## config.mk

```make
export PLATFORM = asap7
export DESIGN_NAME = hs_rx_drain_flat
export DESIGN_NICKNAME = d
export VERILOG_FILES = /design/src/rtl/hs_pkg.sv /design/src/rtl/hs_rx_drain_if.sv /design/src/rtl/hs_hold_buf.sv /design/src/rtl/hs_rx_drain.sv /design/src/flat_wrapper.sv
export SDC_FILE = /design/constraint.sdc
export NUM_CORES = 1
export LEC_CHECK = 0
export ABC_AREA = 1
export BUFFER_PORTS_ARGS = -buffer_cell BUFx2_ASAP7_75t_R
export CAP_MARGIN = 40
export CORE_MARGIN = 2.5
export CORE_UTILIZATION = 35
export CORNER = WC
export DETAILED_ROUTE_END_ITERATION = 7
export PLACE_DENSITY_LB_ADDON = 0.08
export SYNTH_ARGS = -nofsm -noshare
export SYNTH_HDL_FRONTEND = slang
export SYNTH_HIERARCHICAL = 1
export SYNTH_MINIMUM_KEEP_SIZE = 0
export SYNTH_SLANG_ARGS = --single-unit
```

## constraint.sdc

```tcl
# times in ps, capacitances in fF
create_clock -name clk -period 970 [get_ports clk]
set_clock_uncertainty 20 [all_clocks]
set_input_delay 97 -clock clk [delete_from_list [all_inputs] [get_ports clk]]
set_output_delay 97 -clock clk [all_outputs]
set_load 1 [all_outputs]
```

## src/rtl/hs_pkg.sv

```systemverilog
// hs_pkg: shared definitions for the hs_rx_drain slice.
//   - default data width, statistics counter width and ACK timeout
//   - handshake FSM state encoding (IDLE / ACK / GAP)
package hs_pkg;

  localparam int unsigned HS_WIDTH       = 8;
  localparam int unsigned HS_CNT_WIDTH   = 16;
  localparam int unsigned HS_ACK_TIMEOUT = 15;

  typedef enum logic [1:0] {
    ST_IDLE = 2'd0,
    ST_ACK  = 2'd1,
    ST_GAP  = 2'd2
  } hs_state_e;

  // Width of a counter able to hold values 0..max_val.
  function automatic int unsigned hs_cnt_bits(input int unsigned max_val);
    return (max_val < 2) ? 1 : $clog2(max_val + 1);
  endfunction

endpackage

```

## src/rtl/hs_rx_drain_if.sv

```systemverilog
// Bus interfaces used by hs_rx_drain.
//
// hs_rx_if : 4-phase FIFO read handshake.
//   rx_rdy  (FIFO -> drain)  FIFO has a word on rx_data
//   rx_data (FIFO -> drain)  word, valid while rx_rdy=1
//   rx_done (drain -> FIFO)  word-taken acknowledge
//   master = FIFO side, slave = drain side.
//
// hs_stream_if : valid/ready stream towards the downstream consumer.
//   m_valid (source -> sink) word valid
//   m_data  (source -> sink) word
//   m_ready (sink -> source) word accepted
//   master = source (drain), slave = sink.
interface hs_rx_if #(
  parameter int unsigned WIDTH = hs_pkg::HS_WIDTH
) ();
  logic             rx_rdy;
  logic [WIDTH-1:0] rx_data;
  logic             rx_done;

  modport master (output rx_rdy, output rx_data, input  rx_done);
  modport slave  (input  rx_rdy, input  rx_data, output rx_done);
endinterface

interface hs_stream_if #(
  parameter int unsigned WIDTH = hs_pkg::HS_WIDTH
) ();
  logic             m_valid;
  logic             m_ready;
  logic [WIDTH-1:0] m_data;

  modport master (output m_valid, output m_data, input  m_ready);
  modport slave  (input  m_valid, input  m_data, output m_ready);
endinterface

```

## src/rtl/hs_hold_buf.sv

```systemverilog
// hs_hold_buf: 2-entry in-order hold buffer between handshake capture and
// the downstream stream. Output word and valid come straight from registers.
//
// Ports:
//   clk, rst_n       clock, asynchronous active-low reset
//   push_i           write push_data_i this cycle
//   push_data_i      word to write
//   pop_i            remove head word (ignored when empty)
//   valid_o          head entry valid
//   data_o           head entry word
//   occupancy_o      number of valid entries (0..2)
module hs_hold_buf #(
  parameter int unsigned WIDTH = hs_pkg::HS_WIDTH
) (
  input  logic             clk,
  input  logic             rst_n,
  input  logic             push_i,
  input  logic [WIDTH-1:0] push_data_i,
  input  logic             pop_i,
  output logic             valid_o,
  output logic [WIDTH-1:0] data_o,
  output logic [1:0]       occupancy_o
);

  logic [WIDTH-1:0] head_q, head_d;
  logic [WIDTH-1:0] tail_q, tail_d;
  logic             head_vld_q, head_vld_d;
  logic             tail_vld_q, tail_vld_d;
  logic             pop_ok;
  logic             push_ok;

  always_comb begin
    head_d     = head_q;
    tail_d     = tail_q;
    head_vld_d = head_vld_q;
    tail_vld_d = tail_vld_q;

    pop_ok  = pop_i & head_vld_q;
    // A push into a full buffer is only accepted when the head leaves at
    // the same edge; otherwise it is dropped (the drain never issues one).
    push_ok = push_i & (~tail_vld_q | pop_ok);

    unique case ({push_ok, pop_ok})
      2'b01: begin
        head_d     = tail_q;
        head_vld_d = tail_vld_q;
        tail_vld_d = 1'b0;
      end
      2'b10: begin
        if (!head_vld_q) begin
          head_d     = push_data_i;
          head_vld_d = 1'b1;
        end else begin
          tail_d     = push_data_i;
          tail_vld_d = 1'b1;
        end
      end
      2'b11: begin
        // Occupancy unchanged: shift the tail forward (if any) and refill.
        if (tail_vld_q) begin
          head_d = tail_q;
          tail_d = push_data_i;
        end else begin
          head_d = push_data_i;
        end
      end
      default: ;
    endcase
  end

  always_ff @(posedge clk or negedge rst_n) begin
    if (!rst_n) begin
      head_q     <= '0;
      tail_q     <= '0;
      head_vld_q <= 1'b0;
      tail_vld_q <= 1'b0;
    end else begin
      head_q     <= head_d;
      tail_q     <= tail_d;
      head_vld_q <= head_vld_d;
      tail_vld_q <= tail_vld_d;
    end
  end

  assign valid_o     = head_vld_q;
  assign data_o      = head_q;
  assign occupancy_o = {1'b0, head_vld_q} + {1'b0, tail_vld_q};

endmodule

```

## src/rtl/hs_rx_drain.sv

```systemverilog
// hs_rx_drain: drains words from a FIFO over a 4-phase rdy/done handshake
// and forwards them on a valid/ready stream through a 2-entry hold buffer.
// Keeps capture statistics and flags a stuck handshake.
//
// Ports:
//   clk, rst_n    clock, asynchronous active-low reset
//   rx            FIFO handshake (rx_rdy, rx_data in; rx_done out)
//   m             downstream stream (m_valid, m_data out; m_ready in)
//   enable        permits new handshakes (an ongoing one always completes)
//   clear_stats   synchronous clear of word_count / checksum / proto_err
//   word_count    words captured since reset/clear (wraps)
//   checksum      XOR of words captured since reset/clear
//   proto_err     sticky: rx_rdy held high too long after rx_done
module hs_rx_drain
  import hs_pkg::*;
#(
  parameter int unsigned WIDTH       = HS_WIDTH,
  parameter int unsigned CNT_WIDTH   = HS_CNT_WIDTH,
  parameter int unsigned ACK_TIMEOUT = HS_ACK_TIMEOUT
) (
  input  logic                 clk,
  input  logic                 rst_n,
  hs_rx_if.slave               rx,
  hs_stream_if.master          m,
  input  logic                 enable,
  input  logic                 clear_stats,
  output logic [CNT_WIDTH-1:0] word_count,
  output logic [WIDTH-1:0]     checksum,
  output logic                 proto_err
);

  localparam int unsigned TMO_W = hs_cnt_bits(ACK_TIMEOUT);
  localparam logic [TMO_W-1:0] TMO_MAX = TMO_W'(ACK_TIMEOUT);

  hs_state_e            state_q, state_d;
  logic                 done_q, done_d;
  logic [TMO_W-1:0]     tmo_q, tmo_d;
  logic [CNT_WIDTH-1:0] cnt_q, cnt_d;
  logic [WIDTH-1:0]     sum_q, sum_d;
  logic                 err_q, err_d;

  logic                 capture;
  logic                 timeout_hit;
  logic                 buf_valid;
  logic [WIDTH-1:0]     buf_data;
  logic [1:0]           buf_occ;
  logic                 pop;

  assign pop = buf_valid & m.m_ready;

  // Handshake FSM. rx_done is a register set on the capture edge and
  // cleared on the edge that samples rx_rdy low.
  always_comb begin
    state_d     = state_q;
    done_d      = done_q;
    tmo_d       = tmo_q;
    capture     = 1'b0;
    timeout_hit = 1'b0;

    unique case (state_q)
      ST_IDLE: begin
        tmo_d = '0;
        if (rx.rx_rdy && enable && (buf_occ != 2'd2)) begin
          capture = 1'b1;
          done_d  = 1'b1;
          state_d = ST_ACK;
        end
      end
      ST_ACK: begin
        if (!rx.rx_rdy) begin
          done_d  = 1'b0;
          tmo_d   = '0;
          state_d = ST_GAP;
        end else if (tmo_q == TMO_MAX) begin
          // Counter saturates; the FSM keeps waiting for rx_rdy to drop.
          timeout_hit = 1'b1;
        end else begin
          tmo_d = tmo_q + TMO_W'(1);
        end
      end
      ST_GAP: begin
        done_d  = 1'b0;
        state_d = ST_IDLE;
      end
      default: begin
        done_d  = 1'b0;
        tmo_d   = '0;
        state_d = ST_IDLE;
      end
    endcase
  end

  // Statistics. clear_stats wins, but a capture at the same edge is still
  // counted so no word goes missing from the new accumulation window.
  always_comb begin
    cnt_d = cnt_q;
    sum_d = sum_q;
    err_d = err_q | timeout_hit;

    if (clear_stats) begin
      cnt_d = capture ? CNT_WIDTH'(1) : '0;
      sum_d = capture ? rx.rx_data : '0;
      err_d = 1'b0;
    end else if (capture) begin
      cnt_d = cnt_q + CNT_WIDTH'(1);
      sum_d = sum_q ^ rx.rx_data;
    end
  end

  always_ff @(posedge clk or negedge rst_n) begin
    if (!rst_n) begin
      state_q <= ST_IDLE;
      done_q  <= 1'b0;
      tmo_q   <= '0;
      cnt_q   <= '0;
      sum_q   <= '0;
      err_q   <= 1'b0;
    end else begin
      state_q <= state_d;
      done_q  <= done_d;
      tmo_q   <= tmo_d;
      cnt_q   <= cnt_d;
      sum_q   <= sum_d;
      err_q   <= err_d;
    end
  end

  hs_hold_buf #(
    .WIDTH(WIDTH)
  ) u_hold_buf (
    .clk         (clk),
    .rst_n       (rst_n),
    .push_i      (capture),
    .push_data_i (rx.rx_data),
    .pop_i       (pop),
    .valid_o     (buf_valid),
    .data_o      (buf_data),
    .occupancy_o (buf_occ)
  );

  assign rx.rx_done = done_q;
  assign m.m_valid  = buf_valid;
  assign m.m_data   = buf_data;
  assign word_count = cnt_q;
  assign checksum   = sum_q;
  assign proto_err  = err_q;

endmodule

```

## src/flat_wrapper.sv

```systemverilog
// flat-port wrapper written by rule: the top's interface ports become plain ports
module hs_rx_drain_flat import hs_pkg::*;
#(
  parameter int unsigned WIDTH       = HS_WIDTH,
  parameter int unsigned CNT_WIDTH   = HS_CNT_WIDTH,
  parameter int unsigned ACK_TIMEOUT = HS_ACK_TIMEOUT
)
  (clk, rst_n, enable, clear_stats, word_count, checksum, proto_err, rx_rx_rdy, rx_rx_data, rx_rx_done, m_m_valid, m_m_data, m_m_ready);
  hs_rx_if #(.WIDTH(WIDTH)) rx_i ();
  hs_stream_if #(.WIDTH(WIDTH)) m_i ();
  input  logic clk;
  input  logic rst_n;
  input  logic enable;
  input  logic clear_stats;
  output logic [CNT_WIDTH-1:0] word_count;
  output logic [WIDTH-1:0] checksum;
  output logic proto_err;
  input wire logic [$bits(rx_i.rx_rdy)-1:0] rx_rx_rdy;
  input wire logic [$bits(rx_i.rx_data)-1:0] rx_rx_data;
  output wire logic [$bits(rx_i.rx_done)-1:0] rx_rx_done;
  output wire logic [$bits(m_i.m_valid)-1:0] m_m_valid;
  output wire logic [$bits(m_i.m_data)-1:0] m_m_data;
  input wire logic [$bits(m_i.m_ready)-1:0] m_m_ready;
  assign rx_i.rx_rdy = rx_rx_rdy;
  assign rx_i.rx_data = rx_rx_data;
  assign rx_rx_done = rx_i.rx_done;
  assign m_m_valid = m_i.m_valid;
  assign m_m_data = m_i.m_data;
  assign m_i.m_ready = m_m_ready;
  hs_rx_drain #(.WIDTH(WIDTH), .CNT_WIDTH(CNT_WIDTH), .ACK_TIMEOUT(ACK_TIMEOUT)) u_core (.clk(clk), .rst_n(rst_n), .rx(rx_i), .m(m_i), .enable(enable), .clear_stats(clear_stats), .word_count(word_count), .checksum(checksum), .proto_err(proto_err));
endmodule
```

==> results of run 1 <==
-- where the power goes --
group	switching [µW]	leakage [µW]	internal (µW)	total (µW)
sequential	10.8	0.105	52.4	63.3
combinational	47.4	0.444	34.4	82.3
clock	15.8	0.0136	11.2	27.0
total	74.1	0.562	98.0	173
-- flip-flops by register name, summed over array words and instances, names as in the netlist --
signal and count:
u_core/proto_err 1, u_core/word_count 16, u_core/checksum 8, u_core/u_hold_buf/data_o 8
u_core/tmo_q 4, u_core/u_hold_buf/tail_vld_q 1, u_core/u_hold_buf/valid_o 1, u_core/u_hold_buf/tail_q 8
u_core/state_q 2
-- cells by family after synthesis --
logic type | Yosys count | synth area share [%]
compound gates | 70 | 16.3
flops | 49 | 37.6
simple gates | 167 | 33.7
xor+xnor | 11 | 3.57
buf+inv | 67 | 8.67
other cells | 2 | 0.177
-- Yosys cell counts --
cell type and n:
BUFx4f 2, BUFx12f 2, NAND3x1 8, NAND2x2 12
OAI21x1 34, INVx1 49, INVx11 2, AND2x2 12
INVx4 2, OR3x1 1, BUFx2 2, NOR2x1 57
AND2x4 3, BUFx3 1, AOI211x1 2, AOI21x1 23
TIEHIx1 2, INVx2 4, NOR2x2 2, AO21x1 5
NOR3x2 1, INVx3 1, DFFASRHQNx1 49, NAND3x2 1
NOR3x1 1, XOR2x2 11, BUFx6f 2, NAND2x1 49
OA21x2 6, AND3x1 20
-- tightest hold or removal path, delay by kind of cell --
family / cells / cell delay (ps)
buf+inv: 2 / 35
simple gates: 1 / 22
-- layout make-up --
class,instances,area share [%]
multi-input combinational,248,46.2
sequential,49,32.4
clock inverter,1,0.127
tap,86,4.37
clock buffer,7,1.32
timing repair buffer,52,6.61
tie,49,3.74
inverter,58,5.24
-- timing repair --
action / in CTS / in global routing
hold buffers: 0 / 1
endpoints found under the hold margin: 0 / 1
setup endpoints to repair: 0 / 0
-- worst max path at each step --
stage	from	to	slack [ps]	cells after the start
floorplan	u_core/u_hold_buf/tail_vld_q	u_core/u_hold_buf/tail_q[3]	378	12
global placement	u_core/u_hold_buf/valid_o	u_core/u_hold_buf/data_o[5]	264	9
detailed placement	u_core/u_hold_buf/valid_o	u_core/u_hold_buf/data_o[5]	254	9
CTS	u_core/u_hold_buf/valid_o	u_core/u_hold_buf/data_o[5]	249	9
global route	u_core/u_hold_buf/valid_o	u_core/u_hold_buf/data_o[5]	218	9
finish	u_core/u_hold_buf/valid_o	u_core/u_hold_buf/data_o[5]	257	9
-- per-stage QoR --
| step | power [µW] | hold WS [ps] | setup WS, ps | std cells | area [µm²] |
|---|---|---|---|---|---|
| after floorplan | 136 | 48.8 | 378 | 413 | 51.5 |
| after global placement | 147 | 67.2 | 264 | 541 | 56.4 |
| after detailed placement | 148 | 69.8 | 254 | 541 | 56.4 |
| after CTS | 175 | 0.0104 | 249 | 549 | 57.3 |
| after global routing | 182 | 11.5 | 218 | 550 | 57.3 |
| final | 173 | 20.1 | 257 | 550 | 57.3 |
-- metal layers --
layer	wire length, µm	share of wire [%]
M2	433	44
M3	439	44
M4	72	7.3
M5	47	4.7
M6	0	0
M7	0	0
==> flow_summary.yaml, run 1 <==
cells_and_area:
  final_common_cell: "NOR2x1"
  finish.utilization_pct: 41.8
  nFillCells: 746
  drive_above_1_share_pct: 25.2
  n_antenna_cell: 0
  areaGrowthSynthToFinish_pct: 16.0
  multi_input_area_um2: 26.5
  final_cell_mix: "57 x NOR2x1, 53 x BUFx2"
  regArea_um2: 18.6
  nets: 477
place:
  routabilityCongestion: 0.516
  portBuffers: 48
  dp_hpwl_um: 782
grt:
  grt_pass1_wl_um: 1580
  grt_use_m2_pct: 10.0
  overflow: 0
  grt_max_degree: 31
  groute.layer.m4.usage_pct: 2.05
  grt_pass1_vias: 2915
  track_usage_pct: 4.33
  gr-usage-m3_pct: 7.62
  grt-busiest-layer: "M2"
detailed_routing:
  drt-wirelength-per-cell_um: 1.80
  vias_per_cell: 5.74
  wirelength_um: 992
  drtAntennaViolNets: 0
  drtIter0Drc: 65
  drc: 0
  dr.pass1.iters: 3
  num_vias: 3157
setup_path:
  crit_chain: "XOR2x2, INVx1, NAND2x1, NAND2x2, INVx4, NAND2x2, OAI21x1, OAI21x1, OAI21x1"
  reg2reg_depth: 9
  start_kind: "register"
  rr_endpoint: "u_core/u_hold_buf/data_o[5]"
  crit_buf_inv: 2
  crit_top_cell: "OAI21x1"
  crit_type: "register to register"
  worstPathArrival_ps: 751
  cp.required_ps: 1008
  r2r-start: "u_core/u_hold_buf/valid_o"
  crit_path_max_incr_delay_ps: 169
  critPathSlowestCell: "DFFASRHQNx1"
  r2r_slack_ps: 257
  path_delay_family: "compound AO/OA/AOI/OAI gates"
  end_kind: "register"
  cp_max_fo: 13
run:
  cap_violations: 0
power:
  leakagePower_uw: 0.562
  ir_worst_vdd_mv: 0.666
  pwr_density_cell_nw_per_um2: 3010
floorplan:
  die_area_um2: 285
  coreArea_um2: 137
  io_pins: 49
  dieHeight_um: 16.9
  die_x_um: 16.9
  initial_core_util_pct: 36.0
  core.rowCount: 43
logic_synthesis:
  netlist_area_um2: 49.4
  ys_types: 30
  syn_inst: 366
  synthTopCellsByArea: "DFFASRHQNx1 38%, NOR2x1 10%, NAND2x1 8.7%, OAI21x1 8.0%, AOI21x1 5.4%"
  ys_warn_count: 34
  syn_avg_cell_area_um2: 0.135
  ys_seq_area_share_pct: 37.6
  synth_seq_cells: 49
  synth_top_area_share_pct: 37.6
  synth_top_cell_by_area: "DFFASRHQNx1"
timing:
  worst_pin_slew_ps: 248
  slew_headroom_pct: 22.4
  maxSlewViolCount: 0
  post-route-min-period_ps: 713
  min_period_over_period_pct: 73.5
  setup-tns-final_ps: 0
  max_freq_mhz: 1400
  hold_viol: 0
  setup_viol_count_final: 0
  rsz0062_at_grt: "no"
clock_network:
  h-tree-depth: 2
  clock_latency_ps: 86
  post_cts.repair.setup_buffers: 0
  clk_path_buf_depth: 2
  clkSinkCount: 49
  cts_root_buf: "BUFx4"
  cts-resized-gates: 0
  cts_buffers: 5
  clk_pin_slew_ps: 40
  cts_tree: "built"
min_path:
  hp-class: "input port to register"
  holdPathEnd: "u_core/state_q[1]"
  holdPathStages: 3
  min_from: "rx_rx_rdy"
status:
  status: "finished clean"
Power figures use the tool's default switching activity.
==> inputs of run 2 (changes only) <==
- ABC_AREA: 1 -> 0
- clock period: 970 -> 733 ps (I/O delays scaled with it)
==> flow_summary.yaml, run 2 <==
grt:
  track_usage_pct: 4.11
  grt_max_degree: 33
  grt_pass1_vias: 2330
  overflow: 0
  grt_pass1_wl_um: 1280
logic_synthesis:
  synthFlopType: "DFFASRHQNx1"
  syn_avg_cell_area_um2: 0.146
  ys_seq_area_share_pct: 48.9
  synth_seq_cells: 49
  synth_top_area_share_pct: 48.9
  yosys-top-cells-count: "49 x DFFASRHQNx1, 48 x INVx1, 24 x NOR2x1"
  async_flop_share_pct: 100
  synth_most_common_cell: "DFFASRHQNx1"
  netlist_area_um2: 38.0
  synthTopCellsByArea: "DFFASRHQNx1 49%, INVx1 5.5%, NOR2x1 5.5%, XNOR2x2 4.2%, AO222x2 3.7%"
  ys_types: 33
  ys_warn_count: 34
  synth_top_cell_by_area: "DFFASRHQNx1"
  syn_inst: 260
timing:
  max_freq_mhz: 1720
  rsz0062_at_grt: "no"
  setup_viol_count_final: 0
  fin_hold_ws_ps: 8.25
  hold_viol: 0
  slew_headroom_pct: 26.4
  maxSlewViolCount: 0
  setup-tns-final_ps: 0
  min_period_over_period_pct: 79.4
  post-route-min-period_ps: 582
  worst_pin_slew_ps: 235
detailed_routing:
  drtIter0Drc: 58
  drtAntennaViolNets: 0
  vias_per_cell: 6.13
  dr.pass1.iters: 4
  drt-wirelength-per-cell_um: 1.90
  num_vias: 2680
  wirelength_um: 831
  drc: 0
power:
  seq_power_share_pct: 42.7
  p_sw_uw: 64.9
  pwr-share-comb_pct: 40.3
  pwr_density_cell_nw_per_um2: 3710
  leakagePower_uw: 0.443
  internal_power_uw: 105
  pwr-share-clk_pct: 17.0
  swShare_pct: 38.1
  ir_worst_vdd_mv: 1.07
setup_path:
  start_kind: "register"
  r2r_slack_ps: 151
  rr_endpoint: "u_core/word_count[12]"
  cp.required_ps: 775
  cp_max_fo: 19
  end_kind: "register"
  crit_start: "u_core/u_hold_buf/tail_vld_q"
  reg2reg_depth: 6
  crit_type: "register to register"
  worstPathArrival_ps: 624
  crit_path_end: "u_core/word_count[12]"
  r2r-start: "u_core/u_hold_buf/tail_vld_q"
floorplan:
  dieHeight_um: 15.4
  initial_core_util_pct: 36.7
  die_x_um: 15.4
  core.rowCount: 37
  coreArea_um2: 104
  die_area_um2: 238
  io_pins: 49
clock_network:
  cts_root_buf: "BUFx2"
  clkSinkCount: 49
  cts_tree: "built"
  clk_path_buf_depth: 2
  h-tree-depth: 2
  clock_latency_ps: 89
  clk_pin_slew_ps: 75
  cts_buffers: 5
  post_cts.repair.setup_buffers: 0
cells_and_area:
  areaGrowthSynthToFinish_pct: 21.0
  final_common_cell: "BUFx2"
  final_cell_mix: "65 x BUFx2, 49 x DFFASRHQNx1, 49 x TIEHIx1"
  finish.utilization_pct: 44.4
  largest_reg_flops: 16
  n_antenna_cell: 0
  drive_above_1_share_pct: 34.7
  nets: 376
place:
  routabilityCongestion: 0.528
  dp_hpwl_um: 615
  portBuffers: 48
min_path:
  hp-class: "input port to register"
status:
  status: "finished clean"
run:
  cap_violations: 0
[run 2: cell count changes after synthesis, moves of 9 or more]
| cell | change |
|---|---|
| AOI21x1 | -17 |
| AND4x1 | +10 |
| XOR2x2 | -9 |
| NAND2x2 | -12 |
| AND3x1 | -13 |
| AO21x1 | +10 |
| XNOR2x2 | +10 |
| NAND2x1 | -39 |
| NOR2x1 | -33 |
| OAI21x1 | -31 |
[run 2: cell type report]
cell class | count | area (µm²)
Fill cell | 556 | 57.6
Sequential cell | 49 | 18.6
Multi-Input combinational cell | 146 | 15.8
Timing Repair Buffer | 61 | 4.46
Inverter | 50 | 2.23
Tap cell | 74 | 2.16
Tie cell | 49 | 2.14
Clock buffer | 5 | 0.365
Clock inverter | 3 | 0.262
[run 2: routing by layer]
| layer | vias up | routed length [µm] | GRT usage [%] |
|---|---|---|---|
| M4 | 36 | 60 | 1.57 |
| M2 | 1480 | 360 | 9.85 |
| M5 | 0 | 45 | 1.70 |
| M6 | 0 | 0 | 0 |
| M7 | - | 0 | 0 |
| M1 | 1020 | - | - |
| M3 | 144 | 364 | 7.08 |
[run 2: what timing repair did]
item,CTS,global route
hold endpoints to repair,26,3
hold buffers,8,3
resized for setup,0,0
[run 2: kinds of logic after synthesis]
group                  count (synthesis)  share of synthesized area, %
flip-flops                            49                          48.9
buffers and inverters                 63                          9.32
AO/OA/AOI/OAI                         49                          14.8
AND/OR/NAND/NOR                       85                          21.7
other                                  2                         0.230
XOR/XNOR                              12                          5.06
[run 2: power by group through the flow]
| stage | sequential [µW] | combinational, µW | clock [µW] |
|---|---|---|---|
| 2_1_floorplan | 72.8 | 56.0 | 0 |
| 4_1_cts | 73.0 | 69.4 | 29.9 |
| 3_3_place_gp | 74.4 | 68.6 | 0 |
| 3_5_place_dp | 74.6 | 68.5 | 0 |
| 6_report | 72.9 | 68.7 | 29.0 |
| 5_1_grt | 73.9 | 73.1 | 31.6 |
[run 2: stage by stage]
stage | area (µm²) | cells | total power, µW | worst slack (ps)
2_1_floorplan | 40.1 | 307 | 129 | 245
3_3_place_gp | 44.6 | 418 | 143 | 165
3_5_place_dp | 44.6 | 418 | 143 | 162
4_1_cts | 45.8 | 434 | 172 | 148
5_1_grt | 46.0 | 437 | 179 | 126
6_report | 46.0 | 437 | 171 | 151
[run 2: how the worst min path moves through the flow]
stage	startpoint	cells past startpoint	end	slack (ps)
after floorplan	rst_n	0	u_core/checksum[0]	25
after global placement	u_core/tmo_q[2]	1	u_core/tmo_q[2]	63
after detailed placement	u_core/tmo_q[2]	1	u_core/tmo_q[2]	64
after CTS	rx_rx_data[6]	2	u_core/u_hold_buf/data_o[6]	0.7
after global routing	rx_rx_rdy	4	u_core/state_q[1]	1
final	rx_rx_rdy	4	u_core/state_q[1]	8
[run 2: worst max-delay path, cell delays in order, from the launching register on]
cell,delay [ps]
DFFASRHQNx1,151
XOR2x2,71
OAI21x1,45
INVx2,69
BUFx3,77
AND5x1,77
OA211x2,43
==> inputs of run 3 (changes only) <==
- ABC_AREA: 0 -> 1
- clock period: 733 -> 530 ps (I/O delays scaled with it)
==> flow_summary.yaml, run 3 (synthesis results as in run 1) <==
status:
  status: "finished clean"
place:
  portBuffers: 48
  place_inst: 553
  routabilityCongestion: 0.507
  dp_hpwl_um: 807
  dpl_cell_area_um2: 57.7
setup_path:
  crit_path_max_incr_delay_ps: 113
  start_kind: "register"
  crit_type: "register to register"
  path_delay_family: "flip-flops"
  critPathSlowestCell: "DFFASRHQNx1"
  crit_top_cell: "NAND2x2"
  crit_buf_inv: 3
  crit_chain: "XOR2x2, INVx2, NAND2x2, NAND2x2, INVx4, NAND2x2, OAI21x1, BUFx2, NAND3x1, OAI21x1"
  worstPathArrival_ps: 536
  end_kind: "register"
  cp.required_ps: 570
  cp_max_fo: 5
cells_and_area:
  final_common_cell: "BUFx2"
  nets: 503
  multi_input_area_um2: 26.8
  largest_reg_flops: 16
  n_antenna_cell: 0
  nFillCells: 789
  postLayoutCellArea_um2: 59.8
  final_cells: 576
  final_cell_mix: "76 x BUFx2, 53 x NOR2x1, 49 x DFFASRHQNx1, 49 x TIEHIx1"
  drive_above_1_share_pct: 30.4
  areaGrowthSynthToFinish_pct: 21.0
  regArea_um2: 18.6
detailed_routing:
  wirelength_um: 1020
  drtIter0Drc: 49
  vias_per_cell: 5.70
  drt-wirelength-per-cell_um: 1.77
  num_vias: 3282
  dr.pass1.iters: 2
  drc: 0
  drtAntennaViolNets: 0
floorplan:
  die_x_um: 16.9
  io_pins: 49
  coreArea_um2: 137
  die_area_um2: 285
  initial_core_util_pct: 36.0
  dieHeight_um: 16.9
  core.rowCount: 43
clock_network:
  post_cts.repair.setup_buffers: 0
  clk_pin_slew_ps: 41
  cts_buffers: 5
  clk_path_buf_depth: 2
  clock_latency_ps: 86
  cts_tree: "built"
  cts-resized-gates: 0
  h-tree-depth: 2
  cts_root_buf: "BUFx4"
  clkSinkCount: 49
grt:
  track_usage_pct: 4.53
  grt_pass1_wl_um: 1640
  grt_max_degree: 34
  grt_pass1_vias: 3170
  overflow: 0
timing:
  hold_viol: 0
  worst_pin_slew_ps: 243
  slew_headroom_pct: 24.1
  fin_hold_ws_ps: 4.55
  setup-tns-final_ps: 0
  post-route-min-period_ps: 496
  min_period_over_period_pct: 93.7
  rsz0062_at_grt: "no"
  max_freq_mhz: 2010
  setup_viol_count_final: 0
  maxSlewViolCount: 0
power:
  ir_worst_vdd_mv: 1.76
  leakagePower_uw: 0.606
  total_power_uw: 332
  pwr_density_cell_nw_per_um2: 5540
run:
  cap_violations: 0
min_path:
  hp-class: "input port to register"
[run 3: changes by cell type in the layout (fill, tap and decap cells not counted), moves of 9 or more]
cell / previous run / this run
AOI21x1: 6 / 23
XNOR2x2: 10 / 0
AND4x1: 10 / 0
AND3x1: 7 / 20
OAI21x1: 3 / 34
AO21x1: 15 / 5
BUFx2: 65 / 76
XOR2x2: 2 / 11
NAND2x1: 10 / 48
NAND2x2: 0 / 13
NOR2x1: 24 / 53
[run 3: cell type report]
type                       instances  share of cell area, %
inverter                          58                   5.05
multi-input combinational        248                   44.7
tap                               86                   4.19
sequential                        49                   31.1
clock buffer                       8                   1.78
timing repair buffer              78                   9.60
tie                               49                   3.58
[run 3: worst paths after layout]
| path | slack (ps) | depth (start not counted) | startpoint | end |
|---|---|---|---|---|
| max reg2reg | 34 | 10 | u_core/u_hold_buf/valid_o | u_core/u_hold_buf/data_o[0] |
| min | 5 | 4 | rx_rx_data[4] | u_core/u_hold_buf/tail_q[4] |
| max in group asynchronous | 329 | 3 | rst_n | u_core/checksum[2] |
| min in group asynchronous | 10 | 2 | rst_n | u_core/word_count[8] |
| max | 34 | 10 | u_core/u_hold_buf/valid_o | u_core/u_hold_buf/data_o[0] |
| min reg2reg | 66 | 1 | u_core/tmo_q[2] | u_core/tmo_q[2] |
[run 3: metrics by stage]
step	util (%)	setup WS [ps]
after floorplan	-	-36.2
after global placement	42.0	37.2
after detailed placement	42.0	32.1
after CTS	43.5	32.2
after global routing	43.6	10.0
final	43.6	33.6
[run 3: what timing repair did]
action,in CTS,in global routing
hold buffers,14,1
setup endpoints to repair,0,0
endpoints found under the hold margin,41,1
[run 3: report_power, final]
group	total, µW	switching (µW)	internal [µW]
registers	112	16.0	95.9
logic	162	94.5	66.6
clock network	58.1	28.6	29.5
[run 3: metal layers]
metal	share of wire, %	up-vias	wire (µm)	track usage, %
M7	0	-	0	0
M5	3.5	0	36	1.53
M4	8.1	29	83	2.01
M6	0	0	0	0
M2	44	1821	447	10.5
M1	-	1328	-	-
M3	44	104	452	8.18
[run 3: worst min-delay path, stage by stage]
cell	delay [ps]
BUFx2	23
BUFx2	35
AOI21x1	16
AOI21x1	12
